### config.mk
export PLATFORM = ihp-sg13g2
export DESIGN_NAME = flit_tx_queue_flat
export DESIGN_NICKNAME = d
export VERILOG_FILES = /design/src/rtl/flit_tx_queue_if.sv /design/src/rtl/flit_tx_queue.sv /design/src/flat_wrapper.sv
export SDC_FILE = /design/constraint.sdc
export NUM_CORES = 1
export LEC_CHECK = 0
export BUFFER_PORTS_ARGS = -buffer_cell sg13g2_buf_2
export CELL_PAD_IN_SITES_DETAIL_PLACEMENT = 1
export CELL_PAD_IN_SITES_GLOBAL_PLACEMENT = 2
export CORE_MARGIN = 20
export CORE_UTILIZATION = 50
export DETAILED_ROUTE_END_ITERATION = 7
export PLACE_DENSITY = 0.93
export SYNTH_ARGS = -nofsm -noshare
export SYNTH_HDL_FRONTEND = slang
export SYNTH_SLANG_ARGS = --single-unit
export TNS_END_PERCENT = 10
### constraint.sdc
create_clock -name nocclk -period 20.3 [get_ports nocclk]
set_clock_uncertainty 0.1 [all_clocks]
set_input_delay 4.06 -clock nocclk [delete_from_list [all_inputs] [get_ports nocclk]]
set_output_delay 4.06 -clock nocclk [all_outputs]
set_load 0.01 [all_outputs]
### src/rtl/flit_tx_queue_if.sv
// Flit link bundle for flit_tx_queue.
// slave  : the queue side (accepts upstream flits, drives link and status).
// master : the environment side (upstream source, link neighbour, control).
// Signals: in_flit_valid/in_flit_ready/in_flit/in_is_from_cpu (upstream handshake),
//          out_flit_valid/out_flit/out_is_from_cpu (link), credit_return (link credits),
//          flush (control), credit_count/fifo_count/credit_overflow (status).
interface flit_tx_queue_if #(
   parameter int unsigned FLIT_W      = 64,
   parameter int unsigned DEPTH       = 4,
   parameter int unsigned MAX_CREDITS = 4
) ();
   localparam int unsigned CW = $clog2(MAX_CREDITS + 1);
   localparam int unsigned FW = $clog2(DEPTH + 1);

   logic              in_flit_valid;
   logic              in_flit_ready;
   logic [FLIT_W-1:0] in_flit;
   logic              in_is_from_cpu;
   logic              flush;
   logic              out_flit_valid;
   logic [FLIT_W-1:0] out_flit;
   logic              out_is_from_cpu;
   logic              credit_return;
   logic [CW-1:0]     credit_count;
   logic [FW-1:0]     fifo_count;
   logic              credit_overflow;

   modport slave (
      input  in_flit_valid, in_flit, in_is_from_cpu, flush, credit_return,
      output in_flit_ready, out_flit_valid, out_flit, out_is_from_cpu,
             credit_count, fifo_count, credit_overflow
   );

   modport master (
      output in_flit_valid, in_flit, in_is_from_cpu, flush, credit_return,
      input  in_flit_ready, out_flit_valid, out_flit, out_is_from_cpu,
             credit_count, fifo_count, credit_overflow
   );
endinterface

### src/rtl/flit_tx_queue.sv
// flit_tx_queue: small FIFO between the packet transfer buffer and the NoC link,
// releasing one flit per link credit so link back-pressure never stalls the producer.
// Ports:
//   nocclk : clock, all state on rising edge
//   rst    : asynchronous active-high reset
//   bus    : flit_tx_queue_if.slave (upstream handshake, link output, credits, flush, status)
// in_flit_ready is combinational (fifo not full and no flush); all other outputs are registered.
module flit_tx_queue #(
   parameter int unsigned FLIT_W       = 64,
   parameter int unsigned DEPTH        = 4,
   parameter int unsigned MAX_CREDITS  = 4,
   parameter int unsigned INIT_CREDITS = 4
) (
   input  logic           nocclk,
   input  logic           rst,
   flit_tx_queue_if.slave bus
);
   localparam int unsigned CW = $clog2(MAX_CREDITS + 1);
   localparam int unsigned FW = $clog2(DEPTH + 1);
   localparam int unsigned PW = $clog2(DEPTH);
   localparam int unsigned EW = FLIT_W + 1;

   logic [EW-1:0]     mem_q [DEPTH];
   logic [EW-1:0]     mem_d [DEPTH];
   logic [PW-1:0]     wr_ptr_q, wr_ptr_d;
   logic [PW-1:0]     rd_ptr_q, rd_ptr_d;
   logic [FW-1:0]     fifo_count_q, fifo_count_d;
   logic [CW-1:0]     credit_count_q, credit_count_d;
   logic              credit_overflow_q, credit_overflow_d;
   logic              out_valid_q, out_valid_d;
   logic [FLIT_W-1:0] out_flit_q, out_flit_d;
   logic              out_tag_q, out_tag_d;
   logic              in_ready_c;
   logic              push_c;
   logic              pop_c;

   // Next-state logic for storage, pointers, counters and the link output register.
   always_comb begin
      mem_d             = mem_q;
      wr_ptr_d          = wr_ptr_q;
      rd_ptr_d          = rd_ptr_q;
      fifo_count_d      = fifo_count_q;
      credit_count_d    = credit_count_q;
      credit_overflow_d = credit_overflow_q;
      out_valid_d       = 1'b0;
      out_flit_d        = out_flit_q;
      out_tag_d         = out_tag_q;

      // Full blocks the push even when a pop frees a slot this cycle (no pass-through).
      in_ready_c = (fifo_count_q != FW'(DEPTH)) && !bus.flush;
      push_c     = bus.in_flit_valid && in_ready_c;
      pop_c      = (fifo_count_q != '0) && (credit_count_q != '0) && !bus.flush;

      if (push_c) begin
         mem_d[wr_ptr_q] = {bus.in_is_from_cpu, bus.in_flit};
         wr_ptr_d        = wr_ptr_q + PW'(1);
      end

      if (pop_c) begin
         rd_ptr_d                = rd_ptr_q + PW'(1);
         out_valid_d             = 1'b1;
         {out_tag_d, out_flit_d} = mem_q[rd_ptr_q];
      end

      case ({push_c, pop_c})
         2'b10:   fifo_count_d = fifo_count_q + FW'(1);
         2'b01:   fifo_count_d = fifo_count_q - FW'(1);
         default: fifo_count_d = fifo_count_q;
      endcase

      // Flush drops queued entries only; credits and the overflow flag are link state.
      if (bus.flush) begin
         wr_ptr_d     = '0;
         rd_ptr_d     = '0;
         fifo_count_d = '0;
      end

      // A returned credit at the ceiling is lost and flagged.
      if (bus.credit_return && !pop_c) begin
         if (credit_count_q == CW'(MAX_CREDITS)) begin
            credit_overflow_d = 1'b1;
         end else begin
            credit_count_d = credit_count_q + CW'(1);
         end
      end else if (pop_c && !bus.credit_return) begin
         credit_count_d = credit_count_q - CW'(1);
      end
   end

   // State registers.
   always_ff @(posedge nocclk or posedge rst) begin
      if (rst) begin
         mem_q             <= '{default: '0};
         wr_ptr_q          <= '0;
         rd_ptr_q          <= '0;
         fifo_count_q      <= '0;
         credit_count_q    <= CW'(INIT_CREDITS);
         credit_overflow_q <= 1'b0;
         out_valid_q       <= 1'b0;
         out_flit_q        <= '0;
         out_tag_q         <= 1'b0;
      end else begin
         mem_q             <= mem_d;
         wr_ptr_q          <= wr_ptr_d;
         rd_ptr_q          <= rd_ptr_d;
         fifo_count_q      <= fifo_count_d;
         credit_count_q    <= credit_count_d;
         credit_overflow_q <= credit_overflow_d;
         out_valid_q       <= out_valid_d;
         out_flit_q        <= out_flit_d;
         out_tag_q         <= out_tag_d;
      end
   end

   assign bus.in_flit_ready   = in_ready_c;
   assign bus.out_flit_valid  = out_valid_q;
   assign bus.out_flit        = out_flit_q;
   assign bus.out_is_from_cpu = out_tag_q;
   assign bus.credit_count    = credit_count_q;
   assign bus.fifo_count      = fifo_count_q;
   assign bus.credit_overflow = credit_overflow_q;
endmodule

### src/flat_wrapper.sv
// flat-port wrapper written by rule: the top's interface ports become plain ports
module flit_tx_queue_flat 
#(
   parameter int unsigned FLIT_W       = 64,
   parameter int unsigned DEPTH        = 4,
   parameter int unsigned MAX_CREDITS  = 4,
   parameter int unsigned INIT_CREDITS = 4
)
  (nocclk, rst, bus_in_flit_valid, bus_in_flit, bus_in_is_from_cpu, bus_flush, bus_credit_return, bus_in_flit_ready, bus_out_flit_valid, bus_out_flit, bus_out_is_from_cpu, bus_credit_count, bus_fifo_count, bus_credit_overflow);
  flit_tx_queue_if #(.FLIT_W(FLIT_W), .DEPTH(DEPTH), .MAX_CREDITS(MAX_CREDITS)) bus_i ();
  input  logic nocclk;
  input  logic rst;
  input wire logic [$bits(bus_i.in_flit_valid)-1:0] bus_in_flit_valid;
  input wire logic [$bits(bus_i.in_flit)-1:0] bus_in_flit;
  input wire logic [$bits(bus_i.in_is_from_cpu)-1:0] bus_in_is_from_cpu;
  input wire logic [$bits(bus_i.flush)-1:0] bus_flush;
  input wire logic [$bits(bus_i.credit_return)-1:0] bus_credit_return;
  output wire logic [$bits(bus_i.in_flit_ready)-1:0] bus_in_flit_ready;
  output wire logic [$bits(bus_i.out_flit_valid)-1:0] bus_out_flit_valid;
  output wire logic [$bits(bus_i.out_flit)-1:0] bus_out_flit;
  output wire logic [$bits(bus_i.out_is_from_cpu)-1:0] bus_out_is_from_cpu;
  output wire logic [$bits(bus_i.credit_count)-1:0] bus_credit_count;
  output wire logic [$bits(bus_i.fifo_count)-1:0] bus_fifo_count;
  output wire logic [$bits(bus_i.credit_overflow)-1:0] bus_credit_overflow;
  assign bus_i.in_flit_valid = bus_in_flit_valid;
  assign bus_i.in_flit = bus_in_flit;
  assign bus_i.in_is_from_cpu = bus_in_is_from_cpu;
  assign bus_i.flush = bus_flush;
  assign bus_i.credit_return = bus_credit_return;
  assign bus_in_flit_ready = bus_i.in_flit_ready;
  assign bus_out_flit_valid = bus_i.out_flit_valid;
  assign bus_out_flit = bus_i.out_flit;
  assign bus_out_is_from_cpu = bus_i.out_is_from_cpu;
  assign bus_credit_count = bus_i.credit_count;
  assign bus_fifo_count = bus_i.fifo_count;
  assign bus_credit_overflow = bus_i.credit_overflow;
  flit_tx_queue #(.FLIT_W(FLIT_W), .DEPTH(DEPTH), .MAX_CREDITS(MAX_CREDITS), .INIT_CREDITS(INIT_CREDITS)) u_core (.nocclk(nocclk), .rst(rst), .bus(bus_i));
endmodule
==> results of run 1 <==
[synthesized netlist by cell type, drive strengths merged (2+ instances only)]
library cell	n	area [um2]
inv	8	43.55
and4	2	29.03
dfrbpq	337	16510
mux2	326	5915
or2	3	27.22
a221oi	2	29.03
nand2	7	50.80
buf	67	1566
a21o	3	38.10
nor3	2	18.14
o21ai	10	90.72
mux4	65	2477
nand3	6	54.43
nand2b	2	18.14
and2	5	45.36
nor4	3	32.66
nand4	2	21.77
nor2	12	94.35
xnor2	5	72.58
a21oi	7	68.95
[worst min-delay path by stage]
| stage | end | slack [ns] | cells past startpoint | from |
|---|---|---|---|---|
| after floorplan | u_core.mem_q[100] | 0.20 | 1 | u_core.mem_q[100] |
| after global placement | u_core.bus.credit_overflow | 0.20 | 1 | u_core.bus.credit_overflow |
| after detailed placement | u_core.bus.out_flit[29] | 0.21 | 1 | u_core.bus.out_flit[29] |
| after CTS | u_core.bus.out_flit[1] | 0.22 | 1 | u_core.bus.out_flit[1] |
| after global routing | u_core.mem_q[94] | 0.22 | 1 | u_core.mem_q[94] |
| final | u_core.bus.out_flit[20] | 0.21 | 1 | u_core.bus.out_flit[20] |
[worst reg2reg max path: stages (launching register included)]
cell	delay (ns)
dfrbpq_1	0.20
buf_1	0.18
inv_1	0.10
a221oi_1	0.66
buf_1	0.40
buf_1	0.27
buf_1	0.28
mux2_1	0.23
[sequential cells by signal (all words and copies together), names as in the netlist]
name	count
u_core.bus.out_flit	64
u_core.bus.out_flit_valid	1
u_core.bus.fifo_count	3
u_core.wr_ptr_q	2
u_core.bus.credit_count	3
u_core.bus.out_is_from_cpu	1
u_core.mem_q	260
u_core.bus.credit_overflow	1
u_core.rd_ptr_q	2
[per-stage QoR]
step | setup WS (ns) | cell area, um2
3_3_place_gp | 11.79 | 27900
2_1_floorplan | 10.26 | 27250
3_5_place_dp | 11.79 | 27900
6_report | 11.79 | 30340
5_1_grt | 11.77 | 30340
4_1_cts | 11.79 | 30340
[cells by family (layout without fill, tap and decap cells)]
logic type	after synthesis	after routing	synth area share, %
mux	391	391	30.80
xor+xnor	5	5	0.2663
simple gates	48	48	1.611
flops	337	337	60.59
compound gates	22	22	0.8323
buf+inv	75	337	5.906
[cell type report]
cell class                      count  share of cell area (%)
Inverter                            8                  0.1435
Clock buffer                       58                   8.025
Sequential cell                   337                   54.41
Clock inverter                      1                 0.01794
Timing Repair Buffer              270                   7.313
Multi-Input combinational cell    466                   30.09
[power groups by stage]
stage / clock network (mW) / logic (mW) / registers (mW)
global placement: 0 / 0.386 / 1.28
global route: 0.599 / 0.425 / 1.30
floorplan: 0 / 0.290 / 1.29
detailed placement: 0 / 0.397 / 1.29
finish: 0.573 / 0.393 / 1.28
CTS: 0.576 / 0.400 / 1.28
[metal layers]
metal / vias up / track usage, % / share of wire (%) / wire (um)
Metal1: 4107 / - / - / -
Metal2: 3728 / 19.52 / 56 / 25240
Metal3: 17 / 12.57 / 43 / 19440
Metal4: 0 / 0 / 0.11 / 47
Metal5: - / 0 / 0 / 0
==> flow_summary_export.csv, run 1 <==
group,metric,value,unit
status,status,"finished, final reports clean",
final_layout,layout_common_cells,"dfrbpq_1 (337), mux2_1 (326), buf_2 (143)",
clock_tree,clockRootBuffer,"buf_8",
sta,final.setup.tns,0,ns
worst_setup_path,critPathKind,"input pin to output port",
global_routing,grt_pass1_wl,69.17,mm
floorplanning,boundaryPins,144,
clock_tree,cts_tree,"done",
final_layout,fillerInstances,2838,
run,maxCapViolations,0,
clock_tree,cts-buffers-inserted,52,
worst_setup_path,reg2reg_depth,7,
clock_tree,path_clk_slew,0.02,ns
sta,finalHoldWorstSlack,0.2139,ns
sta,worstMarginPinSlew,0.8058,ns
pwr,p_seq_share,57.0,%
yosys,ys_seq_elements,337,
final_layout,fin_util,56.41,%
final_layout,multi_input_area,9130,um2
worst_setup_path,arrival,4.35,ns
yosys,ys_seq_area_share,60.59,%
floorplanning,initial_utilization,50.66,%
clock_tree,clock-sinks,337,
floorplanning,tap_cells,0,
sta,relSlewSlack,67.86,%
clock_tree,post_cts_resized,0,
drt,wl,44.73,mm
drt,drtAntennaViolNets,0,
yosys,synth_area_per_cell,31.03,um2
final_layout,fin_cells,1140,
pwr,power_density,74.02,nW/um2
pwr,sw_frac_of_total,18.62,%
worst_setup_path,end_kind,"output port",
yosys,synth_ff_type,"dfrbpq_1",
worst_setup_path,critPathCapture,"bus_in_flit_ready",
yosys,ys_types,30,
pwr,pwr-share-comb,17.5,%
yosys,netlist_area,27250,um2
sta,drv_fanout,0,
placement,gp_congestion,0.5124,
drt,vias,7852,
worst_setup_path,crit_start,"bus_flush",
global_routing,grtUsageTotal,7.851,%
worst_setup_path,startpoint_type,"input pin",
sta,rsz0062_at_grt,"no",
yosys,yosys_warnings,1,
pwr,switchingPower,0.4181,mW
final_layout,nets,1205,
clock_tree,htree_levels,3,
placement,dp.final_hpwl,32.76,mm
global_routing,grt_max_degree,9,
placement,place.port_buffers,143,
sta,min_period,8.508,ns
pwr,clkPwrFrac,25.5,%
worst_setup_path,worstReg2RegStart,"u_core.bus.fifo_count[2]",
worst_setup_path,slowest_stage,"buf_2",
final_layout,antennaDiodeCount,0,
worst_setup_path,crit_path_max_incr_delay,0.11,ns
pwr,finalPower,2.246,mW
floorplanning,rows,61,
worst_setup_path,crit_top_cell,"buf_2",
worst_setup_path,crit_family,"buffers and inverters",
sta,slew_viol_final,0,
sta,final-hold-violation-count,0,
final_layout,layout_commonest_cell,"dfrbpq_1",
placement,dp.cells,1081,
pwr,p_leak,1631,nW
worst_setup_path,path_depth,3,
drt,first_pass_iters,4,
drt,viasPerCell,6.888,
clock_tree,clock_latency,0.32,ns
worst_setup_path,crit_buf_inv,2,
clock_tree,ctsHoldBuffers,0,
worst_hold_path,hold_class,"register to register",
global_routing,grt-ovfl-total,0,
floorplanning,die_h,273.4,um
sta,max_freq,117.5,MHz
yosys,syn_inst,878,
final_layout,drive_gt1_share,17.89,%
floorplanning,die_x,273.4,um
sta,finalCritPeriodShare,41.91,%
pwr,ir_worst_vdd,1.151,mV
global_routing,grt_pass1_vias,9188,
sta,finalSetupViolCount,0,
global_routing,grt_antenna_before_repair,0,
worst_setup_path,cp_max_fo,5,
worst_setup_path,reg2reg_slack,17.76,ns
floorplanning,core,53790,um2
final_layout,regArea,16510,um2
final_layout,area_growth,11.35,%
drt,wl_per_cell,39.24,um
worst_setup_path,path_cells,"buf_2, a21oi_2, buf_2",
yosys,syn_nets,948,
drt,drtIter0Drc,257,
clock_tree,post-cts-setup-buffers,0,
pwr,internal_power,1.826,mW
drt,drc,0,
floorplanning,dieArea,74770,um2
worst_setup_path,required,16.14,ns
clock_tree,cts.path.max_buffers,3,
worst_setup_path,worstReg2RegEnd,"u_core.bus.out_flit[25]",
Power figures use the tool's default switching activity.
==> run 2: changes to the inputs <==
- CORE_UTILIZATION: 50 -> 46
- PLACE_DENSITY: 0.93 -> 0.87
- clock period: 20.3 -> 8 ns (I/O delays scaled with it)
==> flow_summary_export.csv, run 2 (same netlist as run 1, synthesis figures left out) <==
group,metric,value,unit
status,status,"finished, final reports clean",
worst_setup_path,path_cells,"buf_2, a21oi_2, buf_2",
clock_tree,clockRootBuffer,"buf_8",
worst_setup_path,arrival,1.95,ns
pwr,finalPower,5.701,mW
drt,first_pass_iters,4,
global_routing,grtUsageTotal,7.437,%
clock_tree,post-cts-setup-buffers,0,
global_routing,grt_antenna_before_repair,0,
worst_hold_path,hold_class,"register to register",
clock_tree,htree_levels,3,
placement,dp.final_hpwl,33.67,mm
final_layout,area_growth,11.33,%
drt,drtIter0Drc,204,
placement,gp_congestion,0.5138,
clock_tree,post_cts_resized,0,
worst_setup_path,crit_buf_inv,2,
placement,placed_cell_area,27890,um2
sta,final.setup.tns,0,ns
final_layout,fin_util,52.45,%
pwr,power_density,187.9,nW/um2
worst_setup_path,crit_top_cell,"buf_2",
final_layout,top_register,"u_core.mem_q",
sta,finalSetupViolCount,0,
floorplanning,core,57840,um2
final_layout,multi_input_area,9130,um2
sta,min_period,3.649,ns
clock_tree,cts-buffers-inserted,52,
floorplanning,initial_utilization,47.11,%
pwr,ir_worst_vdd,1.579,mV
worst_setup_path,end_kind,"output port",
clock_tree,cts_tree,"done",
floorplanning,boundaryPins,144,
drt,wl,45.54,mm
clock_tree,path_clk_slew,0.02,ns
drt,viasPerCell,6.932,
floorplanning,die_x,283.4,um
worst_setup_path,required,6.30,ns
placement,place.port_buffers,143,
drt,drtAntennaViolNets,0,
worst_setup_path,crit_family,"buffers and inverters",
clock_tree,clock_latency,0.32,ns
worst_setup_path,reg2reg_slack,5.52,ns
final_layout,layout_commonest_cell,"dfrbpq_1",
pwr,p_leak,1878,nW
final_layout,nets,1204,
clock_tree,cts.path.max_buffers,3,
floorplanning,dieArea,80310,um2
sta,max_freq,274.1,MHz
drt,wl_per_cell,39.98,um
floorplanning,tap_cells,0,
sta,relSlewSlack,71.33,%
clock_tree,ctsHoldBuffers,0,
global_routing,grt_pass1_wl,70.18,mm
final_layout,final_cell_area,30340,um2
final_layout,drive_gt1_share,17.91,%
floorplanning,rows,63,
global_routing,grt_max_degree,9,
final_layout,regArea,16510,um2
clock_tree,clock-sinks,337,
run,maxCapViolations,0,
worst_setup_path,cp_max_fo,8,
floorplanning,die_h,283.4,um
final_layout,antennaDiodeCount,0,
sta,drv_fanout,0,
final_layout,fillerInstances,3180,
worst_setup_path,startpoint_type,"input pin",
sta,rsz0062_at_grt,"no",
global_routing,grt_pass1_vias,9394,
final_layout,layout_common_cells,"dfrbpq_1 (337), mux2_1 (326), buf_2 (143)",
drt,drc,0,
sta,slew_viol_final,0,
worst_setup_path,critPathKind,"input pin to output port",
sta,final-hold-violation-count,0,
worst_setup_path,slowest_stage,"a21oi_2",
global_routing,grt-ovfl-total,0,
drt,vias,7895,
sta,finalCritPeriodShare,45.61,%
sta,worstMarginPinSlew,0.7188,ns
final_layout,largest_reg_flops,260,
worst_setup_path,crit_path_max_incr_delay,0.12,ns
[run 2: cell count changes in the layout (fill, tap and decap cells not counted), sizes merged]
cell	before	now
buf	328	327
[run 2: worst paths after layout]
check,start,end,depth (start not counted)
min,u_core.bus.out_flit[19],u_core.bus.out_flit[19],1
min reg2reg,u_core.bus.out_flit[19],u_core.bus.out_flit[19],1
max,bus_flush,bus_in_flit_ready,3
max in group asynchronous,rst,u_core.bus.out_flit[13],9
max reg2reg,u_core.bus.fifo_count[1],u_core.bus.out_flit[20],7
min in group asynchronous,rst,u_core.mem_q[228],2
[run 2: report_power, final]
part,internal (mW),switching (mW)
Combinational,0.629,0.371
Sequential,3.04,0.205
Clock,0.967,0.489
[run 2: area by class of cell]
cell class                 count  share of cell area [%]
clock inverter                 1                 0.01794
multi-input combinational    466                   30.10
inverter                       8                  0.1435
sequential                   337                   54.42
clock buffer                  58                   8.027
timing repair buffer         269                   7.291
[run 2: through the flow]
step / hold WS, ns / cells / setup slack [ns]
6_report: 0.2133 / 1139 / 4.351
5_1_grt: 0.2244 / 1139 / 4.327
4_1_cts: 0.2182 / 1139 / 4.351
3_5_place_dp: 0.2095 / 1080 / 4.260
3_3_place_gp: 0.1958 / 1080 / 4.335
2_1_floorplan: 0.1985 / 878 / 0.4152
[run 2: per-layer routing]
layer   vias up  wire, um  track usage [%]
Metal5        -         0                0
Metal4        0        57                0
Metal3       25     21050            12.45
Metal2     3772     24430            17.83
Metal1     4098         -                -
==> run 3: changes to the inputs <==
- CORE_UTILIZATION: 46 -> 42
- PLACE_DENSITY: 0.87 -> 0.84
- clock period: 8 -> 2.9 ns (I/O delays scaled with it)
==> flow_summary_export.csv, run 3 (same netlist as run 1, synthesis figures left out) <==
group,metric,value,unit
status,status,"finished, final reports clean",
placement,gp_congestion,0.5039,
drt,drtIter0Drc,324,
drt,viasPerCell,6.809,
worst_hold_path,holdPathEnd,"u_core.bus.credit_overflow",
pwr,clkPwrFrac,25.7,%
drt,first_pass_iters,4,
pwr,p_seq_share,56.7,%
worst_hold_path,hold_depth,1,
worst_setup_path,critPathKind,"register to register",
sta,worstMarginPinSlew,0.4668,ns
pwr,switchingPower,2.950,mW
global_routing,grt-ovfl-total,0,
worst_setup_path,required,3.00,ns
worst_setup_path,end_kind,"register",
worst_hold_path,hold_class,"register to register",
pwr,sw_frac_of_total,18.73,%
final_layout,fin_cells,1147,
worst_setup_path,reg2reg_slack,1.10,ns
clock_tree,post-cts-setup-buffers,0,
floorplanning,boundaryPins,144,
placement,place.port_buffers,143,
clock_tree,cts_tree,"done",
floorplanning,tap_cells,0,
run,maxCapViolations,0,
floorplanning,dieArea,86850,um2
drt,wl,46.34,mm
sta,relSlewSlack,81.38,%
final_layout,top_register,"u_core.mem_q",
sta,min_period,1.798,ns
clock_tree,clock-sinks,337,
floorplanning,core,63470,um2
final_layout,largest_reg_flops,260,
worst_setup_path,worstReg2RegEnd,"u_core.mem_q[255]",
sta,final.setup.tns,0,ns
clock_tree,clockRootBuffer,"buf_8",
clock_tree,clock_latency,0.32,ns
sta,finalCritPeriodShare,62.00,%
final_layout,antennaDiodeCount,0,
sta,final-hold-violation-count,0,
worst_hold_path,hold_path.startpoint,"u_core.bus.credit_overflow",
final_layout,fillerInstances,3605,
drt,wl_per_cell,40.40,um
final_layout,nets,1212,
worst_setup_path,startpoint_type,"register",
pwr,ir_worst_vdd,3.904,mV
global_routing,grt_max_degree,9,
worst_setup_path,reg2reg_depth,6,
pwr,p_leak,2224,nW
sta,rsz0062_at_grt,"no",
pwr,pwr-share-comb,17.6,%
clock_tree,cts.path.max_buffers,3,
pwr,internal_power,12.80,mW
floorplanning,rows,66,
global_routing,grtUsageTotal,7.016,%
clock_tree,path_clk_slew,0.03,ns
final_layout,layout_common_cells,"dfrbpq_1 (337), mux2_1 (326), buf_2 (160)",
final_layout,drive_gt1_share,20.05,%
placement,dp.cells,1088,
floorplanning,initial_utilization,42.93,%
floorplanning,die_x,294.7,um
global_routing,grt_pass1_wl,70.63,mm
drt,drtAntennaViolNets,0,
sta,slew_viol_final,0,
pwr,power_density,516.2,nW/um2
global_routing,grt_antenna_before_repair,0,
worst_setup_path,cp_max_fo,8,
global_routing,grt_pass1_vias,9215,
drt,vias,7810,
drt,drc,0,
sta,max_freq,556.2,MHz
clock_tree,ctsHoldBuffers,0,
placement,dp.final_hpwl,34.77,mm
sta,drv_fanout,0,
worst_setup_path,worstReg2RegStart,"u_core.bus.fifo_count[1]",
final_layout,area_growth,11.95,%
clock_tree,htree_levels,3,
worst_setup_path,arrival,1.90,ns
clock_tree,cts-buffers-inserted,52,
floorplanning,die_h,294.7,um
clock_tree,post_cts_resized,0,
sta,finalSetupViolCount,0,
final_layout,layout_commonest_cell,"dfrbpq_1",
==> run 3: cell types whose count changed in the layout (fill, tap and decap cells not counted), sizes merged <==
cell	change
buf	+8
==> run 3: layer usage <==
layer | GRT usage [%] | vias up | routed length, um
Metal5 | 0 | - | 0
Metal4 | 0 | 0 | 48
Metal3 | 11.69 | 16 | 21230
Metal2 | 16.87 | 3680 | 25060
Metal1 | - | 4114 | -
==> run 3: layout make-up <==
type                            instances  area [um2]  share of cell area, %
Clock buffer                           58        2435                  7.982
Clock inverter                          1       5.443                0.01784
Inverter                                8       48.99                 0.1606
Multi-Input combinational cell        466        9130                  29.93
Sequential cell                       337       16510                  54.12
Timing Repair Buffer                  277        2377                  7.792
==> run 3: worst max path at each step <==
stage,endpoint,start,depth (start not counted),slack (ns)
final,u_core.mem_q[255],u_core.bus.fifo_count[1],6,1.10
after global routing,u_core.mem_q[247],u_core.bus.fifo_count[1],6,0.96
after CTS,u_core.mem_q[213],u_core.bus.fifo_count[1],6,1.08
after detailed placement,u_core.mem_q[221],bus_flush,6,0.78
after global placement,u_core.mem_q[255],bus_flush,6,0.77
after floorplan,u_core.bus.credit_count[0],rst,1,0.55
==> run 3: metrics by stage <==
stage,worst slack [ns],util [%],hold slack [ns],total power [mW],instance area [um2]
after global placement,0.7731,44.22,0.1956,11.74,28070
after floorplan,0.5486,-,0.1985,10.92,27250
final,1.102,48.06,0.2131,15.75,30510
after detailed placement,0.7772,44.22,0.2071,11.82,28070
after global routing,0.9643,48.06,0.2216,16.34,30510
after CTS,1.077,48.06,0.2179,15.88,30510
==> run 3: power by group through the flow <==
stage,combinational [mW],clock [mW],sequential [mW]
detailed placement,2.83,0,8.99
global route,3.02,4.25,9.07
finish,2.78,4.04,8.93
floorplan,2.03,0,8.89
global placement,2.77,0,8.96
CTS,2.84,4.09,8.96
==> run 3: worst max-delay path, stage by stage, from the launching register on <==
cell      delay, ns
dfrbpq_1       0.27
nor2_2         0.10
a21oi_2        0.12
nand3_1        0.42
buf_4          0.24
buf_1          0.24
mux2_1         0.19
